--- src/rtl/uart_rx.sv ---
// 8/N/1 UART receiver with 2-flop line synchronizer and one-entry valid/ready holding register.
// Define UART_RX_MAJORITY_EN to take each bit as a 3-sample majority around bit centre.
module uart_rx #(
    parameter int CLK_FREQ     = 250000,
    parameter int BAUD         = 9600,
    parameter int CLKS_PER_BIT = CLK_FREQ / BAUD
) (
    input  logic       i_clk,
    input  logic       i_rst_n,
    input  logic       i_in,
    output logic [7:0] o_data,
    output logic       o_valid,
    input  logic       i_ready,
    output logic       o_frame_err,
    output logic       o_overrun,
    output logic       o_busy
);
    localparam int CW = $clog2(CLKS_PER_BIT) + 1;
    localparam logic [CW-1:0] HALF_LOAD = CW'(CLKS_PER_BIT / 2 - 1);
    localparam logic [CW-1:0] FULL_LOAD = CW'(CLKS_PER_BIT - 1);

    typedef enum logic [2:0] {
        S_IDLE,
        S_START,
        S_DATA,
        S_STOP,
        S_WAIT_HIGH
    } state_t;

    state_t        r_state, w_state_nxt;
    logic [1:0]    r_sync;
    logic          w_line;
    logic [CW-1:0] r_cnt, w_cnt_nxt;
    logic [2:0]    r_idx, w_idx_nxt;
    logic [7:0]    r_shift, w_shift_nxt;
    logic          w_cnt_zero;
    logic          w_sample;
    logic          w_done;
    logic          w_ferr;
    logic [7:0]    r_data;
    logic          r_valid;
    logic          r_frame_err;
    logic          r_overrun;

    // Synchronizer resets to the idle level so release never looks like a start edge.
    always_ff @(posedge i_clk or negedge i_rst_n) begin
        if (!i_rst_n) r_sync <= 2'b11;
        else          r_sync <= {r_sync[0], i_in};
    end

    assign w_line     = r_sync[1];
    assign w_cnt_zero = (r_cnt == '0);

`ifdef UART_RX_MAJORITY_EN
    logic r_m2, r_m1;

    always_ff @(posedge i_clk or negedge i_rst_n) begin
        if (!i_rst_n) begin
            r_m2 <= 1'b1;
            r_m1 <= 1'b1;
        end else begin
            if (r_cnt == CW'(2)) r_m2 <= w_line;
            if (r_cnt == CW'(1)) r_m1 <= w_line;
        end
    end

    assign w_sample = (r_m2 & r_m1) | (r_m2 & w_line) | (r_m1 & w_line);
`else
    assign w_sample = w_line;
`endif

    always_ff @(posedge i_clk or negedge i_rst_n) begin
        if (!i_rst_n) begin
            r_state <= S_IDLE;
            r_cnt   <= '0;
            r_idx   <= '0;
            r_shift <= '0;
        end else begin
            r_state <= w_state_nxt;
            r_cnt   <= w_cnt_nxt;
            r_idx   <= w_idx_nxt;
            r_shift <= w_shift_nxt;
        end
    end

    always_comb begin
        w_state_nxt = r_state;
        w_cnt_nxt   = r_cnt;
        w_idx_nxt   = r_idx;
        w_shift_nxt = r_shift;
        w_done      = 1'b0;
        w_ferr      = 1'b0;
        case (r_state)
            S_IDLE: begin
                if (!w_line) begin
                    w_state_nxt = S_START;
                    w_cnt_nxt   = HALF_LOAD;
                end
            end
            S_START: begin
                if (!w_cnt_zero) begin
                    w_cnt_nxt = r_cnt - 1'b1;
                end else if (!w_sample) begin
                    w_state_nxt = S_DATA;
                    w_cnt_nxt   = FULL_LOAD;
                    w_idx_nxt   = '0;
                end else begin
                    w_state_nxt = S_IDLE;
                end
            end
            S_DATA: begin
                if (!w_cnt_zero) begin
                    w_cnt_nxt = r_cnt - 1'b1;
                end else begin
                    w_shift_nxt = {w_sample, r_shift[7:1]};
                    w_cnt_nxt   = FULL_LOAD;
                    w_idx_nxt   = r_idx + 3'd1;
                    if (r_idx == 3'd7) w_state_nxt = S_STOP;
                end
            end
            S_STOP: begin
                if (!w_cnt_zero) begin
                    w_cnt_nxt = r_cnt - 1'b1;
                end else if (w_sample) begin
                    // Leave mid-stop-bit so a back-to-back start edge is not missed.
                    w_done      = 1'b1;
                    w_state_nxt = S_IDLE;
                end else begin
                    w_ferr      = 1'b1;
                    w_state_nxt = S_WAIT_HIGH;
                end
            end
            S_WAIT_HIGH: begin
                if (w_line) w_state_nxt = S_IDLE;
            end
            default: w_state_nxt = S_IDLE;
        endcase
    end

    // A completed byte may load into a full register only if it drains in the same cycle.
    always_ff @(posedge i_clk or negedge i_rst_n) begin
        if (!i_rst_n) begin
            r_data      <= '0;
            r_valid     <= 1'b0;
            r_frame_err <= 1'b0;
            r_overrun   <= 1'b0;
        end else begin
            r_frame_err <= w_ferr;
            r_overrun   <= 1'b0;
            if (w_done) begin
                if (!r_valid || i_ready) begin
                    r_data  <= r_shift;
                    r_valid <= 1'b1;
                end else begin
                    r_overrun <= 1'b1;
                end
            end else if (r_valid && i_ready) begin
                r_valid <= 1'b0;
            end
        end
    end

    assign o_data      = r_data;
    assign o_valid     = r_valid;
    assign o_frame_err = r_frame_err;
    assign o_overrun   = r_overrun;
    assign o_busy      = (r_state != S_IDLE);

endmodule
--- config.mk ---
export PLATFORM = ihp-sg13g2
export DESIGN_NAME = uart_rx
export DESIGN_NICKNAME = d
export VERILOG_FILES = /design/src/rtl/uart_rx.sv
export SDC_FILE = /design/constraint.sdc
export NUM_CORES = 1
export LEC_CHECK = 0
export ABC_AREA = 1
export BUFFER_PORTS_ARGS = -buffer_cell sg13g2_buf_4
export CAP_MARGIN = 30
export CORE_MARGIN = 25
export CORE_UTILIZATION = 57
export CTS_CLUSTER_SIZE = 4
export DETAILED_ROUTE_END_ITERATION = 8
export GPL_TIMING_DRIVEN = 0
export PLACE_DENSITY = 0.92
export SETUP_SLACK_MARGIN = 0.4
export SYNTH_ARGS = -nofsm -noshare
export SYNTH_HDL_FRONTEND = slang
export SYNTH_SLANG_ARGS = --single-unit
--- constraint.sdc ---
create_clock -name i_clk -period 1.54 [get_ports i_clk]
set_clock_uncertainty 0.2 [all_clocks]
set_input_delay 0.077 -clock i_clk [delete_from_list [all_inputs] [get_ports i_clk]]
set_output_delay 0.077 -clock i_clk [all_outputs]
set_load 0.03 [all_outputs]
; Yosys cells after proc, flatten, opt, wreduce, memory -nomap -nowiden
; Index checks and enable logic that the tools add are counted.
[totals]
output_inout_bits = 12
ff_bits = 33
inputBits = 4
[op_classes]
add_sub_neg = 2
reduce_logical = 15
n_mux = 30
eq_ne = 15
[op_table]
columns = cell, count
row1 = 3-bit two-way mux, 10
row2 = 6-bit two-way mux, 5
row3 = 6-bit case mux with 4 select lines, 1
row4 = "2-bit inequality test, second input constant", 8
row5 = 3-bit case mux with 5 select lines, 1
row6 = 1-bit two-way mux, 11
row7 = 4-bit AND reduction, 2
row8 = "3-bit by 2-bit equality test with 1-bit output, second input constant", 2
row9 = "3-bit equality test, second input constant", 2
row10 = 6-bit logical NOT, 1
row11 = 3-bit case mux with 2 select lines, 1
row12 = 2-bit AND reduction, 3
row13 = 6-bit AND reduction, 1
row14 = "6-bit by 1-bit subtractor with 6-bit output, second input constant", 1
row15 = 2-bit nonzero test, 2
row16 = 4-bit nonzero test, 1
row17 = "3-bit by 1-bit adder with 3-bit output, second input constant", 1
row18 = "3-bit by 1-bit equality test with 1-bit output, second input constant", 1
row19 = 3-bit logical NOT, 1
row20 = "3-bit inequality test, second input constant", 1
row21 = 3-bit nonzero test, 1
row22 = 2-bit two-way mux, 1
row23 = "2-bit by 1-bit inequality test with 1-bit output, second input constant", 1
row24 = 1-bit logical AND, 1
row25 = 2 further kinds, 2

; Longest topological paths before layout
; Gate-level depths: netlist (run 1).
[logic_depth]
ltp_word = 5
mapped_depth = 9

; Least setup slack after synthesis (run 1)
; OpenSTA, ideal clock, no wires.
[synth_path]
kind = reg2reg
start = register r_cnt[0]
end = register r_data[7] (netlist: o_data[7])
t_required_ns = 1.218
t_arrival_ns = 0.959
path_stages_with_launch = 9
path_slack_ns = 0.259
path_cell_list = dfrbpq_1 > nor2_2 > nand3_1 > nor3_2 > nand4_1 > buf_4 > buf_16 > nand2_1 > o21ai_1
[synth_via]
elab_chain_cells = 4
[synth_lines]
columns = item, line
row1 = start: declaration, 33  ; logic [CW-1:0] r_cnt, w_cnt_nxt;
row2 = start signal: assignment, 80  ; r_cnt <= w_cnt_nxt;
row3 = 6-bit logical NOT, 52  ; assign w_cnt_zero = (r_cnt == '0);
row4 = 1-bit two-way mux, 122  ; if (!w_cnt_zero) begin
row5 = 1-bit two-way mux, 93  ; case (r_state)
row6 = 2-bit AND reduction (no line), -
row7 = end signal: assignment, 152  ; r_data <= r_shift;
row8 = end: declaration, 40  ; logic [7:0] r_data;
; Every way passes these cells.
; A chain may end at the register's enable or synchronous reset.

; Worst setup path after layout (run 1)
[layout_path]
start = register r_cnt[1]
end = register r_state[2]
[layout_via]
elab_chain_cells = 3
[layout_lines]
columns = item, line
row1 = 6-bit logical NOT *, 52
row2 = 2-bit inequality test (no line), -
row3 = 6-bit AND reduction (no line) *, -
row4 = end signal: assignment, 79  ; r_state <= w_state_nxt;
row5 = end: declaration, 30  ; state_t r_state, w_state_nxt;
; Mark *: on every way between the ends. The rest lies on a longest branch, timed or not.

==> results of run 1 <==
[how the worst max path moves through the flow]
stage	end	slack (ns)	depth (start not counted)
after floorplan	o_data[7]	0.27	8
after global placement	o_data[7]	0.14	7
after detailed placement	r_idx[1]	-0.11	8
after CTS	r_idx[1]	0.16	9
after global routing	r_cnt[3]	-0.001	13
final	r_state[2]	0.07	10
[Yosys cell counts]
cell type	count
nor2_2	2
buf_16	1
a21oi_1	8
nor2b_1	2
buf_4	2
nor3_1	2
nor3_2	1
nand3_1	5
inv_1	26
nor4_1	2
xor2_1	1
nand2_2	4
o21ai_1	24
dfrbpq_1	33
nand2_1	33
xnor2_1	3
nor2_1	12
nand4_1	1
[worst reg2reg max path, stage delays in order (launching register included)]
cell and delay [ns]:
dfrbpq_2 0.20, nor2_2 0.07, nand3_1 0.16, buf_1 0.11, buf_2 0.08, nor2_2 0.07, nand2_2 0.10, nand2_2 0.05
nand3_1 0.08, buf_4 0.10, o21ai_1 0.10
[timing repair]
item                                   CTS  global route
setup endpoints to repair               31            32
hold buffers                             3             0
pin swaps                               11             9
endpoints found under the hold margin    6             0
resized for setup                       30            19
setup buffers                           27             7
[layout by cell type (no fill, tap or decap)]
| master | count |
|---|---|
| nand4_1 | 1 |
| a21oi_2 | 6 |
| buf_4 | 18 |
| xor2_1 | 1 |
| xnor2_1 | 3 |
| buf_16 | 4 |
| buf_8 | 4 |
| nand2_2 | 11 |
| nor2_1 | 7 |
| inv_1 | 29 |
| dlygate4sd3_1 | 2 |
| inv_2 | 4 |
| nor3_2 | 3 |
| nor2_2 | 7 |
| nand3_1 | 5 |
| nor2b_1 | 2 |
| dfrbpq_2 | 4 |
| o21ai_1 | 24 |
| dfrbpq_1 | 29 |
| buf_1 | 28 |
| dlygate4sd2_1 | 1 |
| nor4_2 | 2 |
| buf_2 | 15 |
| a21oi_1 | 2 |
| nand2_1 | 26 |
[cells by family (layout without fill, tap and decap cells)]
family | count (synthesis) | in the layout | share of synthesized area (%)
simple gates | 64 | 64 | 19.3
compound gates | 32 | 32 | 10.7
flops | 33 | 33 | 59.8
xor+xnor | 4 | 4 | 2.15
buf+inv | 29 | 105 | 7.99
[power by group through the flow]
stage / registers (mW) / clock network, mW / logic (mW)
floorplan: 1.41 / 0 / 0.351
global placement: 1.41 / 0 / 0.441
detailed placement: 1.42 / 0 / 0.464
CTS: 1.40 / 0.335 / 0.640
global route: 1.42 / 0.383 / 0.854
finish: 1.41 / 0.336 / 0.776
[per-layer routing]
layer   share of wire [%]  up-vias  GRT usage [%]
Metal5                  0        -              0
Metal4                 10        0          0.665
Metal3                 42       92           8.75
Metal2                 48      662           16.2
Metal1                  -      689              -
[stage by stage]
step | power (mW) | hold WS (ns) | setup slack [ns] | utilization, %
6_report | 2.52 | 0.00120 | 0.0748 | 84.9
5_1_grt | 2.66 | 0.0145 | -0.00128 | 84.9
4_1_cts | 2.37 | 0.000752 | 0.155 | 81.6
3_5_place_dp | 1.89 | -0.0138 | -0.111 | 68.4
3_3_place_gp | 1.85 | -0.0146 | 0.136 | 67.1
2_1_floorplan | 1.76 | -0.0722 | 0.267 | -
[final cells by class]
class / count / area, um^2
Buffer: 3 / 105
Clock buffer: 9 / 81.6
Clock inverter: 7 / 38.1
Fill cell: 120 / 662
Inverter: 26 / 149
Multi-Input combinational cell: 100 / 983
Sequential cell: 33 / 1620
Timing Repair Buffer: 60 / 737
[state kept, by name (all words and copies together), names as in the netlist]
register	flops
r_sync	2
r_idx	3
r_shift	8
o_frame_err	1
o_valid	1
o_overrun	1
o_data	8
r_state	3
r_cnt	6
==> reports/qor.yml, run 1 <==
die:
  ioPinCount: 16
  die_y_um: 119
  design.core.area_mm2: 0.00438
  dieWidth_um: 119
  taps: 0
  die-area_mm2: 0.0141
  start_util_pct: 61.7
  placementRows: 17
power:
  pwr-share-seq_pct: 55.9
  p_leak_nw: 79.9
  internal_power_mw: 1.79
  vdd_ir_drop_max_uv: 9770
  power.density_mw_per_mm2: 679
  swShare_pct: 29.3
  p_clk_share_pct: 13.3
  p_comb_share_pct: 30.7
  power.switching_uw: 739
sta:
  fmax_mhz: 682
  maxSlewViolCount: 0
  tightestPinTransition_ns: 0.249
  setup_viol: 0
  hold_viol: 0
  tns_ns: 0
  rsz0062_at_grt: "true"
  period_share_pct: 95.1
  min_period_ns: 1.47
  drv_fanout: 0
  slew_headroom_pct: 90.1
worst_setup_path:
  path_buf_inv: 3
  slowest_stage: "dfrbpq_2"
  startpoint: "r_cnt[1]"
  max_stage_delay_ns: 0.20
  worst_ep_arrival_time_ns: 1.38
  timing.rr.end: "r_state[2]"
  r2r_start: "r_cnt[1]"
  crit_chain: "nor2_2 > nand3_1 > buf_1 > buf_2 > nor2_2 > nand2_2 > nand2_2 > nand3_1 > buf_4 > o21ai_1"
  reg2reg_slack_ns: 0.07
  endpoint_kind: "flip-flop"
  critical-path-top-delay-family: "simple AND/OR/NAND/NOR gates"
  required_ns: 1.45
  crit_type: "flip-flop to flip-flop"
  reg2regPathDepth: 10
  cp_max_fo: 5
  cp-start-kind: "flip-flop"
global_route:
  track_usage_pct: 6.16
  antenna_found_initial: 0
  grt_pass1_wl_um: 9270
  grt_pass1_vias: 1411
  grt_max_degree: 9
  grt-ovfl-total: 0
place:
  gp_congestion: 0.512
  io_buffers: 15
  dpl.cell_count: 185
  place_area_mm2: 0.00300
  dpl.hpwl_um: 3460
routing:
  wirelength_um: 6390
  wl_per_cell_um: 26.8
  drtAntennaViolNets: 0
  wl_metal2_um: 3070
  wl_metal4_um: 659
  vias: 1443
  dr.pass1.iters: 4
  drc: 0
  drtIter0Drc: 165
  viasPerCell: 6.06
  wl_metal3_um: 2650
yosys:
  yosys_register_bits: 33
  synth_area_leaders: "dfrbpq_1 60%, nand2_1 8.9%, o21ai_1 8.1%"
  avgSynthCellArea_um2: 16.7
  synthesis.nets: 166
  ys_seq_area_share_pct: 59.8
  yosys_warnings: 1
  netlist_instances: 162
  synth.distinct_cells: 18
  synth_top_area_share_pct: 59.8
  synth_largest_area_cell: "dfrbpq_1"
  syn_area_mm2: 0.00270
cts:
  cts_tree: "built"
  cts-root-buf: "buf_2"
  cts_buffers: 9
  clk_latency_ns: 0.25
  cts_sinks: 33
  h-tree-depth: 3
  cts_buffer_depth: 2
  clkTransAtPathRegs_ns: 0.06
hold_path:
  min_to: "r_sync[1]"
  hold_class: "flip-flop to flip-flop"
  hold_path_depth: 0
  hp-start: "r_sync[0]"
layout:
  antenna-diode-count: 0
  stdcell_count: 238
  design_area_mm2: 0.00372
  drive_above_1_share_pct: 32.8
  nets: 237
  area_growth_pct: 37.5
outcome:
  outcome: "finished, final reports clean"
job:
  maxCapViolCount: 0
No activity file was read; power rests on OpenSTA's default activity.
==> run 2: changes to the inputs <==
--- a/config.mk
+++ b/config.mk
@@ -9,11 +9,11 @@
 export BUFFER_PORTS_ARGS = -buffer_cell sg13g2_buf_4
 export CAP_MARGIN = 30
 export CORE_MARGIN = 25
-export CORE_UTILIZATION = 57
+export CORE_UTILIZATION = 40
 export CTS_CLUSTER_SIZE = 4
 export DETAILED_ROUTE_END_ITERATION = 8
 export GPL_TIMING_DRIVEN = 0
-export PLACE_DENSITY = 0.92
+export PLACE_DENSITY = 0.71
 export SETUP_SLACK_MARGIN = 0.4
 export SYNTH_ARGS = -nofsm -noshare
 export SYNTH_HDL_FRONTEND = slang
==> run 2 against run 1 <==
  * The flow now finishes with violations (hold timing)
  * Combinational power is 24% lower
  * Sequential cell count unchanged
  * Utilization fell by 30 points
  * Clock power up 33%
  * Sequential share of layout area is 1.6 points higher
  * Design area down 3.6%
==> reports/qor.yml, run 2 (synthesis results as in run 1) <==
layout:
  layout_common_cells: "30 x inv_1, 29 x dfrbpq_1, 26 x nand2_1, 26 x buf_4, 24 x o21ai_1"
  nets: 223  # -5.9%
  antenna-diode-count: 0  # unchanged
  layout_commonest_cell: "inv_1"
  area_growth_pct: 32.6
  drive_above_1_share_pct: 29.5  # -3.3 points
global_route:
  grt_pass1_wl_um: 7940  # -14%
  grt-ovfl-total: 0  # unchanged
  grt_max_degree: 9  # unchanged
  antenna_found_initial: 0  # unchanged
  grt_pass1_vias: 1259  # -11%
  track_usage_pct: 4.15  # -2.0 points
place:
  dpl.hpwl_um: 3190  # -7.7%
  place_ws_ns: -0.0525  # +0.0581 ns
  io_buffers: 15  # unchanged
  gp_congestion: 0.469  # -8.5%
worst_setup_path:
  cp-start-kind: "flip-flop"
  cp_max_fo: 8  # +3
  crit_type: "flip-flop to flip-flop"
  max_stage_delay_ns: 0.19  # about the same
  reg2regPathDepth: 8  # -2
  crit_top_cell: "buf_16"
  endpoint_kind: "flip-flop"
  slowest_stage: "dfrbpq_2"
  worst_ep_arrival_time_ns: 1.25  # -0.13 ns
  reg2reg_slack_ns: 0.18  # +0.11 ns
  required_ns: 1.43  # -0.02 ns
  crit_chain: "nor2_2 > nand3_1 > nor3_2 > nand4_1 > buf_4 > buf_16 > buf_16 > o21ai_1"
outcome:
  failed_checks: "hold timing"
  outcome: "complete, but fails checks"
routing:
  wl_metal2_um: 2870  # -6.5%
  wirelength_um: 4950  # -22%
  wl_metal3_um: 1960  # -26%
  wl_per_cell_um: 22.1  # -18%
  drtAntennaViolNets: 0  # unchanged
  vias: 1242  # -14%
  drc: 0  # unchanged
  wl_metal4_um: 117  # -82%
  viasPerCell: 5.54  # -8.5%
  dr.pass1.iters: 4  # unchanged
  drtIter0Drc: 82  # -50%
die:
  dieWidth_um: 132  # +11%
  placementRows: 21  # +4
  die_y_um: 132  # +11%
  ioPinCount: 16  # unchanged
  taps: 0  # unchanged
  start_util_pct: 41.7  # -20 points
  die-area_mm2: 0.0175  # +24%
  design.core.area_mm2: 0.00648  # +48%
sta:
  slew_headroom_pct: 90.4  # +0.31 points
  period_share_pct: 88.0  # -7.1 points
  min_period_ns: 1.36  # -0.109 ns
  timing.hold.ws_ns: -0.0794  # -0.0806 ns
  setup_viol: 0  # unchanged
  fin_ws_ns: 0.184  # +0.109 ns
  maxSlewViolCount: 0  # unchanged
  hold_viol: 2  # +2
  rsz0062_at_grt: "true"
  fmax_mhz: 737  # +8.1%
  drv_fanout: 0  # unchanged
  tightestPinTransition_ns: 0.241  # -0.00786 ns
cts:
  cts-root-buf: "buf_4"
  hold_buffers: 2  # -1
  h-tree-depth: 3  # unchanged
  cts_tree: "built"
  cts_buffers: 9  # unchanged
  cts_sinks: 33  # unchanged
  clk_latency_ns: 0.22  # -0.03 ns
  cts_buffer_depth: 2  # unchanged
  clkTransAtPathRegs_ns: 0.04  # -0.02 ns
power:
  power.density_mw_per_mm2: 683  # +0.60%
  vdd_ir_drop_max_uv: 4670  # -52%
  power_mw: 2.45  # -3.0%
  p_leak_nw: 206  # +160%
hold_path:
  hold_class: "primary input to flip-flop"
  hold_path_depth: 4  # +4
job:
  maxCapViolCount: 0  # unchanged
## run 2: cell types whose count changed in the layout (fill, tap and decap cells not counted), sizes merged
cell         before  now
buf              69   56
dlygate4sd2       1    0
## run 2: per-stage QoR
step,TNS (ns),instances,instance area [um^2],utilization [%]
after detailed placement,-0.327,185,3000,46.3
after CTS,0,221,3510,54.3
after floorplan,0,162,2720,-
after global placement,0,177,2940,45.4
after global routing,0,224,3590,55.4
final,0,224,3590,55.4
## run 2: layout make-up
type	count	area, um^2
Buffer	3	105
Clock buffer	9	131
Multi-Input combinational cell	100	938
Clock inverter	7	38.1
Timing Repair Buffer	46	602
Sequential cell	33	1620
Inverter	26	147
Fill cell	350	2890
## run 2: final timing paths
| path | from | endpoint |
|---|---|---|
| worst max-delay path | r_cnt[0] | o_data[7] |
| worst min-delay path | i_ready | o_valid |
| worst max register to register | r_cnt[0] | o_data[7] |
| worst min register to register | r_shift[4] | r_shift[4] |
| max in group asynchronous | i_rst_n | o_data[3] |
| min in group asynchronous | i_rst_n | r_cnt[2] |
## run 2: critical path: cells and delay by family (launching register included)
kind                   cells  cell delay [ns]
flip-flops                 1             0.19
AND/OR/NAND/NOR            4             0.47
AO/OA/AOI/OAI              1             0.08
buffers and inverters      3             0.29
## run 2: routing by layer
layer   up-vias  GRT usage, %  part of all wire [%]
Metal5        -             0                     0
Metal4        0             0                   2.4
Metal2      553          11.8                    58
Metal1      663             -                     -
Metal3       26          5.56                    40
## run 2: what timing repair did
action                     CTS  global route
setup endpoints to repair   30            32
gates resized for setup     28            10
hold endpoints to repair     4             2
pin swaps                   13            10
setup buffers               18             3
## run 2: report_power, final
group / internal [mW] / total [mW] / switching (mW)
registers: 1.35 / 1.41 / 0.0654
clock network: 0.228 / 0.448 / 0.220
logic: 0.248 / 0.591 / 0.343
total: 1.82 / 2.45 / 0.628
==> run 3: changes to the inputs <==
--- a/config.mk
+++ b/config.mk
@@ -8,6 +8,7 @@
 export ABC_AREA = 1
 export BUFFER_PORTS_ARGS = -buffer_cell sg13g2_buf_4
 export CAP_MARGIN = 30
+export CORE_ASPECT_RATIO = 0.7
 export CORE_MARGIN = 25
 export CORE_UTILIZATION = 40
 export CTS_CLUSTER_SIZE = 4
==> run 3 against run 2 <==
  * The flow still finishes with violations (hold timing)
  * Final cell count grew 2.7%
  * Fmax decreased by 1.9%
  * Clock power is essentially flat
  * Via count is 5.7% higher
  * Global-route usage up 0.33 points
  * Combinational power increased by 9.6%
  * Count of clock-buffer cells in the layout unchanged
  * Highest routed layer unchanged
==> reports/qor.yml, run 3 (synthesis results as in run 1) <==
outcome:
  outcome: "complete, but fails checks"
  failed_checks: "hold timing"
worst_setup_path:
  reg2reg_slack_ns: 0.16  # -0.03 ns
  crit_type: "flip-flop to flip-flop"
  path_depth: 9  # +1
  crit_path_end: "r_cnt[4]"
  crit_chain: "inv_1 > nand3_1 > nor3_2 > buf_2 > buf_1 > o21ai_1 > nand2_2 > buf_1 > o21ai_1"
  r2r_start: "r_cnt[2]"
  endpoint_kind: "flip-flop"
  path_buf_inv: 4  # +1
  reg2regPathDepth: 9  # +1
  slowest_stage: "dfrbpq_2"
  cp_max_fo: 8  # unchanged
  worst_ep_arrival_time_ns: 1.29  # +0.04 ns
  max_stage_delay_ns: 0.19  # about the same
  startpoint: "r_cnt[2]"
  critical-path-top-delay-family: "simple AND/OR/NAND/NOR gates"
  required_ns: 1.44  # about the same
  timing.rr.end: "r_cnt[4]"
  cp-start-kind: "flip-flop"
layout:
  final_util_pct: 57.8  # +2.4 points
  stdcell_count: 230  # +2.7%
  design_area_mm2: 0.00362  # +0.91%
  num-fill-cells: 312  # -11%
  drive_above_1_share_pct: 28.3  # -1.2 points
  layout_common_cells: "32 x inv_1, 30 x dfrbpq_1, 27 x nand2_1"
  nets: 229  # +2.7%
  layout_commonest_cell: "inv_1"
  antenna-diode-count: 0  # unchanged
  area_growth_pct: 33.8
die:
  ioPinCount: 16  # unchanged
  die_y_um: 119  # -10%
  design.core.area_mm2: 0.00626  # -3.3%
  placementRows: 17  # -19%
  start_util_pct: 43.2  # +1.4 points
  taps: 0  # unchanged
  dieWidth_um: 148  # +12%
  die-area_mm2: 0.0176  # +0.75%
routing:
  wirelength_um: 5450  # +9.9%
  viasPerCell: 5.71  # +3.0%
  wl_metal4_um: 240  # +110%
  wl_metal3_um: 2130  # +8.4%
  dr.pass1.iters: 4  # unchanged
  vias: 1313  # +5.7%
  wl_metal2_um: 3080  # +7.2%
  drtIter0Drc: 96  # +17%
  drc: 0  # unchanged
  drtAntennaViolNets: 0  # unchanged
  wl_per_cell_um: 23.7  # +7.0%
  highest_layer: "Metal4"
global_route:
  grt_pass1_vias: 1351  # +7.3%
  antenna_found_initial: 0  # unchanged
  grt-ovfl-total: 0  # unchanged
  track_usage_pct: 4.48  # +0.33 points
  grt_max_degree: 9  # unchanged
  grt_pass1_wl_um: 8690  # +9.4%
sta:
  hold_viol: 2  # unchanged
  tightestPinTransition_ns: 0.231  # -0.0103 ns
  fin_ws_ns: 0.158  # -0.0260 ns
  slew_headroom_pct: 90.8  # +0.41 points
  timing.hold.ws_ns: -0.0523  # +0.0271 ns
  tns_ns: 0  # unchanged
  drv_fanout: 0  # unchanged
  rsz0062_at_grt: "true"
  period_share_pct: 89.7  # +1.7 points
  setup_viol: 0  # unchanged
  min_period_ns: 1.38  # +0.0260 ns
  maxSlewViolCount: 0  # unchanged
  fmax_mhz: 724  # -1.9%
cts:
  h-tree-depth: 3  # unchanged
  cts_tree: "built"
  clk_latency_ns: 0.22  # about the same
  cts_sinks: 33  # unchanged
  cts-root-buf: "buf_4"
  clkTransAtPathRegs_ns: 0.04  # about the same
  cts_buffer_depth: 2  # unchanged
  cts_buffers: 9  # unchanged
  hold_buffers: 2  # unchanged
place:
  dpl.cell_count: 185  # unchanged
  place_ws_ns: -0.0955  # -0.0430 ns
  dpl.hpwl_um: 3380  # +5.8%
  place_area_mm2: 0.00300  # unchanged
  io_buffers: 15  # unchanged
  gp_congestion: 0.474  # +1.2%
power:
  swShare_pct: 27.0  # +1.4 points
  power.density_mw_per_mm2: 693  # +1.4%
  p_leak_nw: 195  # -5.2%
  vdd_ir_drop_max_uv: 4670  # about the same
  power_mw: 2.51  # +2.4%
  pwr-share-seq_pct: 56.3  # -1.3 points
  internal_power_mw: 1.83  # +0.48%
  p_clk_share_pct: 17.8  # -0.5 points
  power.switching_uw: 677  # +7.8%
  p_comb_share_pct: 25.8  # +1.7 points
hold_path:
  hold_class: "primary input to flip-flop"
job:
  maxCapViolCount: 0  # unchanged
## run 3: per-layer routing
metal | vias up | GRT usage (%)
Metal4 | 0 | 0
Metal2 | 595 | 12.1
Metal1 | 672 | -
Metal5 | - | 0
Metal3 | 46 | 6.46
## run 3: area by class of cell
class / instances / area, um^2 / share of cell area, %
Buffer: 3 / 105 / 2.91
Clock buffer: 9 / 131 / 3.61
Clock inverter: 7 / 38.1 / 1.05
Inverter: 26 / 147 / 4.06
Multi-Input combinational cell: 100 / 940 / 26.0
Sequential cell: 33 / 1620 / 44.8
Timing Repair Buffer: 52 / 635 / 17.6
## run 3: power by group through the flow
stage               registers, mW  clock network [mW]  logic [mW]
finish                       1.41               0.447       0.648
global route                 1.42               0.493       0.726
CTS                          1.41               0.452       0.587
floorplan                    1.41                   0       0.351
detailed placement           1.42                   0       0.480
global placement             1.41                   0       0.447
## run 3: how the worst min path moves through the flow
stage                     startpoint        end  slack (ns)  cells past startpoint
after floorplan                 i_in  r_sync[0]       -0.07                      1
after global placement     r_sync[0]  r_sync[1]       -0.02                      0
after global routing         i_ready  o_overrun       -0.06                      4
after detailed placement   r_sync[0]  r_sync[1]       -0.01                      0
after CTS                    i_ready  o_overrun        -0.1                      4
final                        i_ready    o_valid       -0.05                      4
## run 3: worst register-to-register path, delay by kind of cell (launching register included)
kind	cells	stage delay [ns]
DFF	1	0.19
and+or+nand+nor	3	0.40
AOI/OAI and AO/OA	2	0.12
buffers and inverters	4	0.35
## run 3: timing repair
item | in CTS | in global routing
cloned | 0 | 0
setup buffers | 21 | 6
endpoints found under the setup margin | 31 | 31
gates resized for setup | 28 | 6
endpoints found under the hold margin | 4 | 2
pin swaps | 11 | 11
